--- config.mk ---
export PLATFORM = ihp-sg13g2
export DESIGN_NAME = key_events_flat
export DESIGN_NICKNAME = d
export VERILOG_FILES = /design/src/rtl/key_events_pkg.sv /design/src/rtl/key_events_if.sv /design/src/rtl/key_events_edge.sv /design/src/rtl/key_events.sv /design/src/flat_wrapper.sv
export SDC_FILE = /design/constraint.sdc
export NUM_CORES = 1
export LEC_CHECK = 0
export ABC_AREA = 1
export BUFFER_PORTS_ARGS = -buffer_cell sg13g2_buf_1
export CAP_MARGIN = 0
export CORE_UTILIZATION = 45
export CTS_CLUSTER_DIAMETER = 40
export DETAILED_ROUTE_END_ITERATION = 6
export PLACE_DENSITY = 0.72
export SLEW_MARGIN = 20
export SYNTH_ARGS = -nofsm -noshare
export SYNTH_HDL_FRONTEND = slang
export SYNTH_SLANG_ARGS = --single-unit
--- constraint.sdc ---
create_clock -name clk -period 2.5 [get_ports clk]
set_input_delay 0.125 -clock clk [delete_from_list [all_inputs] [get_ports clk]]
set_output_delay 0.125 -clock clk [all_outputs]
set_load 0.01 [all_outputs]
--- src/rtl/key_events_pkg.sv ---
// Shared types and default timing constants for the key event decoder and
// the timer control logic that consumes its events.
package key_events_pkg;

  typedef enum logic [1:0] {
    IDLE  = 2'd0,
    PRESS = 2'd1,
    LONG  = 2'd2
  } key_state_t;

  localparam int KEY_LONG_CYCLES   = 25_000_000;
  localparam int KEY_REPEAT_CYCLES = 5_000_000;

  // Counter width large enough for the longer of the two hold thresholds.
  function automatic int cnt_width(input int long_c, input int rep_c);
    int m;
    m = (long_c > rep_c) ? long_c : rep_c;
    return $clog2(m);
  endfunction

endpackage

--- src/rtl/key_events_if.sv ---
// Debounced key level in, single-cycle UI events out.
interface key_events_if;
  logic key_press;
  logic pressed;
  logic released;
  logic click;
  logic long_press;
  logic repeat_pulse;
  logic held;

  modport master (
    output key_press,
    input  pressed, released, click, long_press, repeat_pulse, held
  );

  modport slave (
    input  key_press,
    output pressed, released, click, long_press, repeat_pulse, held
  );
endinterface

--- src/rtl/key_events_edge.sv ---
// One-cycle delayed copy of the key level with rising/falling edge strobes.
module key_edge (
  input  logic clk,
  input  logic rst_n,
  input  logic key,
  output logic rise,
  output logic fall
);

  logic key_q;

  always_ff @(posedge clk or negedge rst_n) begin
    if (!rst_n) key_q <= 1'b0;
    else        key_q <= key;
  end

  assign rise = key & ~key_q;
  assign fall = ~key & key_q;

endmodule

--- src/rtl/key_events.sv ---
// Turns a debounced key level into press/release/click/long-press/repeat pulses.
// state | meaning
// IDLE  | key released, waiting for a rising edge
// PRESS | key held, long-press threshold not yet reached
// LONG  | long_press fired, auto-repeating while held
module key_events
  import key_events_pkg::*;
#(
  parameter int LONG_CYCLES   = KEY_LONG_CYCLES,
  parameter int REPEAT_CYCLES = KEY_REPEAT_CYCLES,
  parameter bit REPEAT_EN     = 1'b1
) (
  input  logic         clk,
  input  logic         rst_n,
  key_events_if.slave  kif
);

  localparam int              CNT_W   = cnt_width(LONG_CYCLES, REPEAT_CYCLES);
  localparam logic [CNT_W-1:0] LONG_TC = CNT_W'(LONG_CYCLES - 1);
  localparam logic [CNT_W-1:0] REP_TC  = CNT_W'(REPEAT_CYCLES - 1);
  localparam logic [CNT_W-1:0] CNT_MAX = '1;

  key_state_t       state, state_n;
  logic [CNT_W-1:0] cnt, cnt_n;
  logic             rise, fall;

  logic pressed_q, released_q, click_q, long_q, rep_q, held_q;
  logic pressed_n, released_n, click_n, long_n, rep_n, held_n;

  key_edge u_edge (
    .clk   (clk),
    .rst_n (rst_n),
    .key   (kif.key_press),
    .rise  (rise),
    .fall  (fall)
  );

  always_ff @(posedge clk or negedge rst_n) begin
    if (!rst_n) begin
      state      <= IDLE;
      cnt        <= '0;
      pressed_q  <= 1'b0;
      released_q <= 1'b0;
      click_q    <= 1'b0;
      long_q     <= 1'b0;
      rep_q      <= 1'b0;
      held_q     <= 1'b0;
    end else begin
      state      <= state_n;
      cnt        <= cnt_n;
      pressed_q  <= pressed_n;
      released_q <= released_n;
      click_q    <= click_n;
      long_q     <= long_n;
      rep_q      <= rep_n;
      held_q     <= held_n;
    end
  end

  // While in PRESS/LONG the previous sample is always high, so fall equals !key_press.
  always_comb begin
    state_n = state;
    cnt_n   = cnt;
    case (state)
      IDLE: begin
        if (rise) begin
          state_n = PRESS;
          cnt_n   = '0;
        end
      end
      PRESS: begin
        if (fall) begin
          state_n = IDLE;
          cnt_n   = '0;
        end else if (cnt == LONG_TC) begin
          state_n = LONG;
          cnt_n   = '0;
        end else begin
          cnt_n = cnt + 1'b1;
        end
      end
      LONG: begin
        if (fall) begin
          state_n = IDLE;
          cnt_n   = '0;
        end else if (REPEAT_EN && (cnt == REP_TC)) begin
          cnt_n = '0;
        end else if (cnt != CNT_MAX) begin
          cnt_n = cnt + 1'b1;
        end
      end
      default: begin
        state_n = IDLE;
        cnt_n   = '0;
      end
    endcase
  end

  always_comb begin
    pressed_n  = 1'b0;
    released_n = 1'b0;
    click_n    = 1'b0;
    long_n     = 1'b0;
    rep_n      = 1'b0;
    case (state)
      IDLE: begin
        if (rise) begin
          pressed_n = 1'b1;
          rep_n     = 1'b1;
        end
      end
      PRESS: begin
        if (fall) begin
          released_n = 1'b1;
          click_n    = 1'b1;
        end else if (cnt == LONG_TC) begin
          long_n = 1'b1;
          rep_n  = REPEAT_EN;
        end
      end
      LONG: begin
        if (fall)                                released_n = 1'b1;
        else if (REPEAT_EN && (cnt == REP_TC))   rep_n      = 1'b1;
      end
      default: ;
    endcase
    held_n = (state_n != IDLE);
  end

  assign kif.pressed      = pressed_q;
  assign kif.released     = released_q;
  assign kif.click        = click_q;
  assign kif.long_press   = long_q;
  assign kif.repeat_pulse = rep_q;
  assign kif.held         = held_q;

endmodule

--- src/flat_wrapper.sv ---
// flat-port wrapper written by rule: the top's interface ports become plain ports
module key_events_flat import key_events_pkg::*;
#(
  parameter int LONG_CYCLES   = KEY_LONG_CYCLES,
  parameter int REPEAT_CYCLES = KEY_REPEAT_CYCLES,
  parameter bit REPEAT_EN     = 1'b1
)
  (clk, rst_n, kif_key_press, kif_pressed, kif_released, kif_click, kif_long_press, kif_repeat_pulse, kif_held);
  key_events_if kif_i ();
  input  logic clk;
  input  logic rst_n;
  input wire logic [$bits(kif_i.key_press)-1:0] kif_key_press;
  output wire logic [$bits(kif_i.pressed)-1:0] kif_pressed;
  output wire logic [$bits(kif_i.released)-1:0] kif_released;
  output wire logic [$bits(kif_i.click)-1:0] kif_click;
  output wire logic [$bits(kif_i.long_press)-1:0] kif_long_press;
  output wire logic [$bits(kif_i.repeat_pulse)-1:0] kif_repeat_pulse;
  output wire logic [$bits(kif_i.held)-1:0] kif_held;
  assign kif_i.key_press = kif_key_press;
  assign kif_pressed = kif_i.pressed;
  assign kif_released = kif_i.released;
  assign kif_click = kif_i.click;
  assign kif_long_press = kif_i.long_press;
  assign kif_repeat_pulse = kif_i.repeat_pulse;
  assign kif_held = kif_i.held;
  key_events #(.LONG_CYCLES(LONG_CYCLES), .REPEAT_CYCLES(REPEAT_CYCLES), .REPEAT_EN(REPEAT_EN)) u_core (.clk(clk), .rst_n(rst_n), .kif(kif_i));
endmodule
== After elaboration in Yosys (flattened, before gate mapping) ==
Index checks and enable logic that the tools add are counted.
Operators by class
  equal/unequal tests: 7
  bitwise operators: 4
  add/sub/neg operators: 1
  mux-type cells: 23
  reduce and logical (&&, ||, !) cells: 4
Operators with widths (count)
  $mux W25: 6
  $pmux W25 S3: 1
  $add A25 B1 Y25 const B: 1
  $eq A25 B23 Y1 const B: 1
  $eq A25 B25 Y1 const B: 1
  $ne A25 B25 Y1 const B: 1
  $mux W1: 10
  $mux W2: 4
  $pmux W2 S3: 1
  $ne A4 B1 Y1 const B: 1
  $pmux W1 S3: 1
  $and A1 B1 Y1: 2
  $eq A2 B1 Y1 const B: 1
  $eq A2 B2 Y1 const B: 1
  $logic_not A2 Y1: 1
  $ne A2 B1 Y1 const B: 1
  $not A1 Y1: 2
  $reduce_and A2 Y1: 1
  $reduce_bool A2 Y1: 1
  $reduce_or A2 Y1: 1
Word-level totals
  bits in registers: 34
  logic and storage cells: 48

== Logic depth before layout (Yosys ltp) ==
Gate-level depths: netlist of run 1.
  word-level depth: 5
  mapped depth: 16
  depth with buffers taken out: 15

== Hierarchy ==
A second synthesis of run 1 with hierarchy kept.
Unflattened totals
  cells, all modules: 238
  area total of the unflattened synthesis: 3305.8 um^2
By module, submodules not included
  key_events: area each 3220.5 um^2, sequential area each 1616.6 um^2, cells each 233, times used 1
  key_edge: area each 85.3 um^2, sequential area each 49.0 um^2, cells each 5, times used 1

== Worst setup path after synthesis of run 1 ==
Ideal clock, no wire load.
  kind: reg2reg
  start: reg u_core.cnt[0]
  end: reg u_core.cnt[23]
  arrival: 1.741 ns
  period minus slack after synthesis: 1.860 ns
  path buffers: 1
  data required time: 2.382 ns
  setup slack: 0.640 ns
  cell stages (with the launch flop): 14
  cells stage by stage: dfrbpq_1 > nand2_2 > nor3_2 > nand4_1 > nor3_2 > nand4_1 > nor3_2 > nand4_1 > nor3_2 > nand4_1 > nand2_2 > buf_8 > nand2_2 > nand2_2
On the way
  longest elaborated chain between the ends: 5
  elaborated cells on any way between the ends: 12
Ends and longest elaborated chain
  start: declaration: RTL line key_events.sv:24  | logic [CNT_W-1:0] cnt, cnt_n;
  start signal: assignment: RTL line key_events.sv:50  | cnt <= cnt_n;
  $add A25 B1 Y25: RTL line key_events.sv:79, key_events.sv:89
  $mux W25: RTL line key_events.sv:88  | end else if (cnt != CNT_MAX) begin
  $mux W25: RTL line key_events.sv:86  | end else if (REPEAT_EN && (cnt == REP_TC)) begin
  $mux W25: RTL line key_events.sv:83  | if (fall) begin
  $pmux W25 S3: RTL line key_events.sv:64  | case (state)
Several ways; a longest one is shown, not always the timed one. The select of a mux whose other input is x is not followed.
A chain may end at the register's enable or synchronous reset.

== Worst setup path in the final report of run 1 ==
  start: reg u_core.cnt[0]
  end: reg u_core.cnt[7]
The elaborated chain is that of the path after synthesis.

==> results of run 1 <==
registers in the layout (all words and copies together) (netlist names):
signal	cells
u_core.kif.repeat_pulse	1
u_core.kif.pressed	1
u_core.kif.released	1
u_core.cnt	25
u_core.u_edge.key_q	1
u_core.kif.click	1
u_core.state	2
u_core.kif.long_press	1
u_core.kif.held	1
metal layers:
| metal | track usage | vias to the layer above |
|---|---|---|
| Metal1 | - | 852 |
| Metal5 | 0 | - |
| Metal2 | 0.119 | 688 |
| Metal3 | 0.0877 | 27 |
| Metal4 | 0.000307 | 2 |
area by class of cell:
class,count,share of cell area
clock buffer,9,0.0349
multi-input combinational,165,0.404
timing repair buffer,19,0.0392
inverter,47,0.0683
sequential,34,0.445
clock inverter,6,0.00872
how the worst max path moves through the flow:
| stage | depth (start not counted) | startpoint | slack (ns) | to |
|---|---|---|---|---|
| after floorplan | 13 | u_core.cnt[0]$_DFFE_PN0P_ | 0.64 | u_core.cnt[23]$_DFFE_PN0P_ |
| after global placement | 13 | u_core.cnt[0]$_DFFE_PN0P_ | 0.35 | u_core.cnt[7]$_DFFE_PN0P_ |
| after detailed placement | 13 | u_core.cnt[0]$_DFFE_PN0P_ | 0.27 | u_core.cnt[3]$_DFFE_PN0P_ |
| after CTS | 13 | u_core.cnt[0]$_DFFE_PN0P_ | 0.25 | u_core.cnt[7]$_DFFE_PN0P_ |
| after global routing | 13 | u_core.cnt[0]$_DFFE_PN0P_ | 0.07 | u_core.cnt[1]$_DFFE_PN0P_ |
| final | 13 | u_core.cnt[0]$_DFFE_PN0P_ | 0.30 | u_core.cnt[7]$_DFFE_PN0P_ |
kinds of logic after synthesis:
group,Yosys count
buffers and inverters,49
AO/OA/AOI/OAI,3
AND/OR/NAND/NOR,162
flip-flops,34
through the flow:
step	cell area, um^2	power [mW]	instances	worst slack, ns	hold slack, ns
floorplan	3480	0.870	248	0.640	0.157
global placement	3560	0.892	263	0.355	0.249
global route	3740	1.20	280	0.0750	0.161
finish	3740	1.15	280	0.300	0.164
CTS	3720	1.16	278	0.247	0.00747
detailed placement	3560	0.893	263	0.271	0.251
cells in the final DEF (no fill, tap or decap):
| master | instances |
|---|---|
| dlygate4sd3_1 | 1 |
| nand2b_1 | 7 |
| buf_4 | 9 |
| dfrbpq_1 | 34 |
| a21o_1 | 1 |
| nand3b_1 | 1 |
| buf_1 | 18 |
| nand2_2 | 42 |
| a21oi_1 | 1 |
| nor2b_1 | 2 |
| and2_1 | 1 |
| nor3_1 | 3 |
| nor3_2 | 4 |
| nand4_1 | 7 |
| nand2_1 | 47 |
| inv_1 | 53 |
| nor2_1 | 17 |
| nand3_1 | 27 |
| o21ai_1 | 1 |
| nor4_1 | 4 |
power breakdown:
| group | internal, mW | total, mW | switching, mW |
|---|---|---|---|
| Clock | 0.139 | 0.268 | 0.129 |
| Sequential | 0.773 | 0.785 | 0.0120 |
| Combinational | 0.0309 | 0.0988 | 0.0678 |
| Total | 0.943 | 1.15 | 0.209 |
synth_stat cells:
library cell	instances
nand2_2	42
buf_8	2
nor3_1	3
nor2_1	17
a21o_1	1
nand4_1	7
dfrbpq_1	34
nand3b_1	1
nand2_1	47
o21ai_1	1
nor3_2	4
a21oi_1	1
nand3_1	27
and2_1	1
nand2b_1	7
nor2b_1	2
nor4_1	4
inv_1	47
repair_timing:
item,4_1_cts,5_1_grt
gates resized for setup,0,0
hold buffers,0,1
setup endpoints to repair,0,8
setup buffers,0,1
endpoints found under the hold margin,0,1
==> out/metrics.cfg, run 1 <==
[layout]
diodes = 0
multi_input_area_um2 = 1510
nets = 279
layout-drive-gt1-share = 0.196
synthToLayoutAreaGrowth_pct = 7.56
nFillCells = 429
final_core_utilization = 0.515
final-seq-area_um2 = 1670

[grt]
grt_usage = 0.0507
grt_pass1_vias = 1637
grt_pass1_wl_um = 8700
grt_max_degree = 9
antenna_found_initial = 0
grt_overflow = 0

[clock_tree]
numClockSinks = 34
ctsLongestPathBuffers = 2
cts_max_level = 3
path_clk_slew_ns = 0.04
clk_latency_ns = 0.23
numCtsBuffers = 9
cts_root_buf = buf_4
cts_tree = built

[detailed_routing]
vias = 1569
wl_metal3_um = 2230
drt-total-wl_um = 4910
drt_first_pass_iters = 4
dr_wl_metal4_um = 89
ant_nets = 0
drt_iter0_markers = 91
viasPerCell = 5.60
drcViolationCount = 0
wl_metal2_um = 2560
top_layer = Metal5
routedWlPerCell_um = 17.5

[critical_path]
worst_setup_path_end_kind = flip-flop
r2r_start = u_core.cnt[0]$_DFFE_PN0P_
timing.rr.end = u_core.cnt[7]$_DFFE_PN0P_
crit_family = simple AND/OR/NAND/NOR gates
worstPathMaxFanout = 8
critical_path_class = reg -> reg
crit_slowest_cell = nand4_1
reg2regPathDepth = 13
reg2reg_slack_ns = 0.30
crit_chain = nand2_2, nor3_2, nand4_1, nor3_2, nand4_1, nor3_2, nand4_1, nor3_2, nand4_1, nand2_2, buf_1, nand2_1, nand2_1
critical_path_required_ns = 2.61
worstSetupStartpointType = flip-flop
critPathBufInv = 1
max_stage_delay_ns = 0.23
worstPathArrival_ns = 2.31

[synthesis]
ys_seq_elements = 34
ys_seq_area_frac = 0.478
synth_comb_area_leader = simple AND/OR/NAND/NOR gates
synth_compound_area_frac = 0.00886
synth_top_area_frac = 0.478
syn_inst = 248
muxShareOfSynthArea = 0
syn_avg_cell_area_um2 = 14.0
yosys.area.top_type = dfrbpq_1
synth.distinct_cells = 18
synth.area.top_cells = dfrbpq_1, nand2_2, nand2_1
yosys_warnings = 1
syn-cell-area_um2 = 3480
synth-xor-area-share = 0
yosys.area_share.simple = 0.426
synth.net_count = 251

[timing]
layout_min_cycle_time_ns = 2.20
tightestPinTransition_ns = 0.236
hold_violations = 0
finalSetupViolations = 0
drv_fanout = 0
slew_headroom = 0.906
maxSlewViolCount = 0
post-route-period-util = 0.880
max_freq_mhz = 455
rsz0062_at_grt = false
fin_skew_ns = 0.00595
setup_tns_ns = 0

[die]
rows = 22
start_util = 0.479
core_area_um2 = 7260
die-area_um2 = 15100
ios = 9
die_w_um = 123
tap_cells = 0
die_h_um = 123

[placement]
portBuffers = 8
place_hpwl_um = 3820
place_congestion = 0.461

[power]
ir_drop_uv = 4110
powerDensity_nw_per_um2 = 308
p_leak_nw = 235

[run_status]
status = complete, no violations

[hold_path]
hp-class = in -> async

[run]
max-cap-violations = 0

Note: power is estimated with default switching activity, not from simulation.
==> run 2: changes to the inputs <==
--- a/config.mk
+++ b/config.mk
@@ -11,8 +11,9 @@
 export CORE_UTILIZATION = 45
 export CTS_CLUSTER_DIAMETER = 40
 export DETAILED_ROUTE_END_ITERATION = 6
-export PLACE_DENSITY = 0.72
+export PLACE_DENSITY = 0.75
 export SLEW_MARGIN = 20
 export SYNTH_ARGS = -nofsm -noshare
 export SYNTH_HDL_FRONTEND = slang
+export SYNTH_HIERARCHICAL = 1
 export SYNTH_SLANG_ARGS = --single-unit
==> constraint.sdc (replaced) <==
create_clock -name clk -period 1.9 [get_ports clk]
set_input_delay 0.095 -clock clk [delete_from_list [all_inputs] [get_ports clk]]
set_output_delay 0.095 -clock clk [all_outputs]
set_load 0.01 [all_outputs]
==> run 2 against run 1 <==
Critical path depth stayed put. Via count increased by 1.2%. Clock skew increased by 0.00080 ns. Worst setup slack worse by 0.33 ns. First-iteration DRC count rose by 27%. Critical endpoint is now u_core/cnt[10]$_DFFE_PN0P_. Critical path type unchanged. Clock-buffer cell count stayed put. Fmax grew 14%. Total power grew 36%. Sequential cell count did not move. The flow now finishes with violations (setup timing).
==> out/metrics.cfg, run 2 <==
[layout]
top_register = u_core/cnt
diodes = 0
fin_cells = 280
reg_top3 = u_core/cnt: 25 flops, u_core/state: 2 flops
layout-drive-gt1-share = 0.196
nets = 279
largest_register_ffs = 25
final_core_utilization = 0.535
final_cell_mix = nand2_1, inv_1, dfrbpq_1, nand2_2, nand3_1
synthToLayoutAreaGrowth_pct = 15.0
layout_commonest_cell = nand2_1
fin_area_um2 = 3800

[timing]
worst_slack_ns = -0.0286
finalSetupViolations = 25
rsz0062_at_grt = true
whs_ns = 0.157
tightestPinTransition_ns = 0.241
layout_min_cycle_time_ns = 1.93
post-route-period-util = 1.02
drv_fanout = 0
maxSlewViolCount = 0
hold_violations = 0
setup_tns_ns = -0.423
slew_headroom = 0.904
max_freq_mhz = 519
fin_skew_ns = 0.00675

[placement]
pre_cts_ws_ns = 0.0533
place_hpwl_um = 3850
place_area_um2 = 3400
place_congestion = 0.450
portBuffers = 8
dp.cells = 256

[critical_path]
reg2regPathDepth = 13
worstPathMaxFanout = 8
critical_path_class = reg -> reg
endpoint = u_core/cnt[10]$_DFFE_PN0P_
r2r_start = u_core/cnt[1]$_DFFE_PN0P_
startpoint = u_core/cnt[1]$_DFFE_PN0P_
reg2reg_slack_ns = -0.03
timing.rr.end = u_core/cnt[10]$_DFFE_PN0P_
worstPathArrival_ns = 2.04
worst_setup_path_end_kind = flip-flop
critical_path_required_ns = 2.01
worstSetupStartpointType = flip-flop

[synthesis]
synth.net_count = 241
synth_top_area_frac = 0.504
syn_inst = 238
ys_seq_area_frac = 0.504
synth_most_common_cell = nand2_1
synth.distinct_cells = 19
synthTopCellsByCount = nand2_1, inv_1, dfrbpq_1, nand3_1, nor2_1
synth.area.top_cells = dfrbpq_1, nand2_1, nand3_1
yosys_warnings = 5
ys_seq_elements = 34
syn_avg_cell_area_um2 = 13.9
syn-cell-area_um2 = 3310
yosys.area.top_type = dfrbpq_1
synth_ff_type = dfrbpq_1

[run_status]
status = finished, violations left
violations = setup timing

[hold_path]
hp-class = in -> async

[clock_tree]
cts_tree = built
numClockSinks = 34
path_clk_slew_ns = 0.04
numCtsBuffers = 9
ctsLongestPathBuffers = 2
clk_latency_ns = 0.23
cts_root_buf = buf_4
cts_max_level = 3

[detailed_routing]
ant_nets = 0
drt-total-wl_um = 5320
drcViolationCount = 0
drt_first_pass_iters = 4
routedWlPerCell_um = 19.0
viasPerCell = 5.67
drt_iter0_markers = 116
vias = 1588

[die]
start_util = 0.465
core_area_um2 = 7110
die_h_um = 121
die_w_um = 121
tap_cells = 0
rows = 22
ios = 9
die-area_um2 = 14600

[run]
max-cap-violations = 0

[power]
powerDensity_nw_per_um2 = 411
ir_drop_uv = 3830
p_total_mw = 1.56
p_leak_nw = 222

[grt]
grt_pass1_wl_um = 8570
antenna_found_initial = 0
grt_pass1_vias = 1550
grt_usage = 0.0539
grt_max_degree = 9
grt_overflow = 0

[run 2: changes by cell type after synthesis, moves of 2 or more]
cell,delta
inv_1,-8
inv_2,+2
nand2_1,+32
nand2_2,-36
nand4_1,-3
nor2_1,-6
nor2_2,+2
nor2b_1,-2
nor3_1,+4
o21ai_1,+3
[run 2: area by class of cell]
type | instances | area, um^2
multi-input combinational | 161 | 1460
clock inverter | 6 | 32.7
clock buffer | 9 | 131
inverter | 41 | 229
timing repair buffer | 29 | 285
fill | 421 | 3300
sequential | 34 | 1670
[run 2: worst min-delay path by stage]
stage / startpoint / endpoint / cells after the start
3_3_place_gp: kif_key_press / u_core/u_edge/key_q$_DFF_PN0_ / 1
2_1_floorplan: kif_key_press / u_core/u_edge/key_q$_DFF_PN0_ / 0
4_1_cts: rst_n / u_core/cnt[20]$_DFFE_PN0P_ / 1
6_report: rst_n / u_core/cnt[20]$_DFFE_PN0P_ / 1
5_1_grt: rst_n / u_core/cnt[20]$_DFFE_PN0P_ / 1
3_5_place_dp: kif_key_press / u_core/u_edge/key_q$_DFF_PN0_ / 1
[run 2: worst max-delay path, stage by stage, from the launching register on]
cell      delay, ns
dfrbpq_2       0.20
nand2_2        0.08
nor3_2         0.11
nand4_1        0.17
nor3_2         0.13
nand4_1        0.17
nor3_2         0.15
nand4_1        0.19
nor3_2         0.16
nand3_1        0.13
nand2_2        0.12
buf_8          0.12
nand2_1        0.05
nand2_1        0.03
[run 2: routing by layer]
metal,routed length [um],vias to the layer above,track usage
Metal1,-,854,-
Metal2,2980,701,0.139
Metal3,2230,31,0.0832
Metal4,117,2,0
Metal5,1,-,0
[run 2: report_power, final]
part | internal [mW] | switching (mW) | total (mW)
clock | 0.182 | 0.170 | 0.353
sequential | 1.02 | 0.0182 | 1.04
combinational | 0.0697 | 0.101 | 0.171
total | 1.27 | 0.290 | 1.56
[run 2: logic make-up (layout without fill, tap and decap cells)]
group,Yosys count,count (layout),synth area share
simple gates,154,154,0.392
flops,34,34,0.504
compound gates,6,6,0.0170
buf+inv,43,85,0.0829
xor+xnor,1,1,0.00439
[run 2: repair_timing]
item                                   CTS  global route
setup buffers                            0             8
endpoints found under the hold margin    1             0
gates resized for setup                  0            40
setup endpoints to repair                0            24
hold buffers                             1             0
==> run 3: changes to the inputs <==
--- a/config.mk
+++ b/config.mk
@@ -11,7 +11,7 @@
 export CORE_UTILIZATION = 45
 export CTS_CLUSTER_DIAMETER = 40
 export DETAILED_ROUTE_END_ITERATION = 6
-export PLACE_DENSITY = 0.75
+export PLACE_DENSITY = 0.72
 export SLEW_MARGIN = 20
 export SYNTH_ARGS = -nofsm -noshare
 export SYNTH_HDL_FRONTEND = slang
==> constraint.sdc (replaced) <==
create_clock -name clk -period 2.2 [get_ports clk]
set_input_delay 0.11 -clock clk [delete_from_list [all_inputs] [get_ports clk]]
set_output_delay 0.11 -clock clk [all_outputs]
set_load 0.01 [all_outputs]
==> run 3 against run 2 <==
The flow now finishes without violations. Sequential power down 14%. Clock power down 13%. Critical path depth unchanged. Clock-buffer cell count unchanged. Via count down 3.5%. Die area unchanged. Clock skew down 0.0018 ns. Critical path type unchanged. Largest power group unchanged.
==> out/metrics.cfg, run 3 (synthesized netlist as in run 2, its figures left out) <==
[critical_path]
reg2reg_slack_ns = 0.20
critPathBufInv = 1
worstPathArrival_ns = 2.11
crit_slowest_cell = nand4_1
max_stage_delay_ns = 0.24
timing.rr.end = u_core/cnt[0]$_DFFE_PN0P_
worstPathMaxFanout = 8
crit_top_cell = nor3_2
reg2regPathDepth = 13
crit_family = simple AND/OR/NAND/NOR gates
worst_setup_path_end_kind = flip-flop
critical_path_required_ns = 2.31
r2r_start = u_core/cnt[0]$_DFFE_PN0P_
worstSetupPathDepth = 13
critical_path_class = reg -> reg
crit_chain = nand2_2, nor3_2, nand4_1, nor3_2, nand4_1, nor3_2, nand4_1, nor3_2, nand3_1, nand2_2, buf_1, nand2_1, nand2_1
worstSetupStartpointType = flip-flop

[layout]
final_cell_mix = nand2_1, inv_1, dfrbpq_1, nand3_1, buf_1
reg_top3 = u_core/cnt: 25 flops, u_core/state: 2 flops
fin_cells = 273
top_register = u_core/cnt
largest_register_ffs = 25
fin_area_um2 = 3590
synthToLayoutAreaGrowth_pct = 8.62
layout_commonest_cell = nand2_1
nets = 272
layout-drive-gt1-share = 0.0842
diodes = 0

[grt]
antenna_found_initial = 0
grt_pass1_vias = 1507
grt_pass1_wl_um = 8200
grt_max_degree = 9
grt_usage = 0.0521
grt_overflow = 0

[timing]
rsz0062_at_grt = false
hold_violations = 0
drv_fanout = 0
maxSlewViolCount = 0
setup_tns_ns = 0
post-route-period-util = 0.911
finalSetupViolations = 0
fin_skew_ns = 0.00491
max_freq_mhz = 499
slew_headroom = 0.914
tightestPinTransition_ns = 0.216
layout_min_cycle_time_ns = 2.00

[power]
switching_power_mw = 0.236
intPower_mw = 1.07
ir_drop_uv = 3000
p_total_mw = 1.31
seq_power_share = 0.683
p_comb_frac = 0.082
clock_power_share = 0.234
swShare = 0.181
powerDensity_nw_per_um2 = 364
p_leak_nw = 231

[die]
rows = 22
tap_cells = 0
die-area_um2 = 14600
core_area_um2 = 7110
die_h_um = 121
start_util = 0.465
die_w_um = 121
ios = 9

[run_status]
status = complete, no violations

[detailed_routing]
drt_iter0_markers = 57
drt-total-wl_um = 5030
drcViolationCount = 0
drt_first_pass_iters = 4
viasPerCell = 5.62
ant_nets = 0
vias = 1533
routedWlPerCell_um = 18.4

[clock_tree]
cts_max_level = 3
clk_latency_ns = 0.23
numClockSinks = 34
numCtsBuffers = 9
cts-resized-gates = 0
path_clk_slew_ns = 0.04
ctsLongestPathBuffers = 2
cts_root_buf = buf_4
cts_tree = built

[placement]
place_area_um2 = 3400
place_hpwl_um = 3780
dp.cells = 256
place_congestion = 0.436
portBuffers = 8

[hold_path]
hp-class = in -> async

[run]
max-cap-violations = 0

run 3: routing by layer:
metal   track usage  vias to the layer above  wire length, um
Metal1            -                      839                -
Metal5            0                        -                0
Metal4            0                        0              141
Metal3       0.0847                       31             2290
Metal2        0.129                      663             2600
run 3: worst max path at each step:
stage                            endpoint                       from  slack [ns]
6_report        u_core/cnt[0]$_DFFE_PN0P_  u_core/cnt[0]$_DFFE_PN0P_        0.20
5_1_grt         u_core/cnt[0]$_DFFE_PN0P_  u_core/cnt[1]$_DFFE_PN0P_       0.005
4_1_cts         u_core/cnt[0]$_DFFE_PN0P_  u_core/cnt[0]$_DFFE_PN0P_        0.16
3_5_place_dp    u_core/cnt[2]$_DFFE_PN0P_  u_core/cnt[0]$_DFFE_PN0P_        0.24
3_3_place_gp   u_core/cnt[16]$_DFFE_PN0P_  u_core/cnt[1]$_DFFE_PN0P_        0.30
2_1_floorplan  u_core/cnt[18]$_DFFE_PN0P_  u_core/cnt[0]$_DFFE_PN0P_        0.39
run 3: power by group through the flow:
stage                     logic [mW]  clock network, mW  registers (mW)
after floorplan               0.0751                  0           0.903
after global placement         0.104                  0           0.902
after detailed placement       0.106                  0           0.902
after CTS                      0.110              0.314           0.892
after global routing           0.121              0.338           0.895
final                          0.108              0.306           0.892
run 3: stage by stage:
stage | setup slack, ns | hold WS [ns] | util
floorplan | 0.388 | 0.142 | -
global placement | 0.300 | 0.239 | 0.479
detailed placement | 0.242 | 0.242 | 0.479
CTS | 0.164 | 0.147 | 0.504
global route | 0.00496 | 0.154 | 0.505
finish | 0.197 | 0.161 | 0.505
run 3: repair_timing:
item,in CTS,in global routing
setup buffers,0,1
endpoints found under the hold margin,1,0
endpoints found under the setup margin,0,1
hold buffers,1,0
run 3: layout make-up:
class                   count  area, um^2
clock buffers               9         131
clock inverters             6        32.7
fillers                   430        3510
inverters                  41         227
multi-input cells         161        1370
flip-flops and latches     34        1670
repair buffers             22         169
run 3: worst register-to-register path: cells and delay by family, from the launching register on:
family / cells / stage delay (ns)
AND/OR/NAND/NOR: 12 / 1.50
flip-flops: 1 / 0.20
buffers and inverters: 1 / 0.18
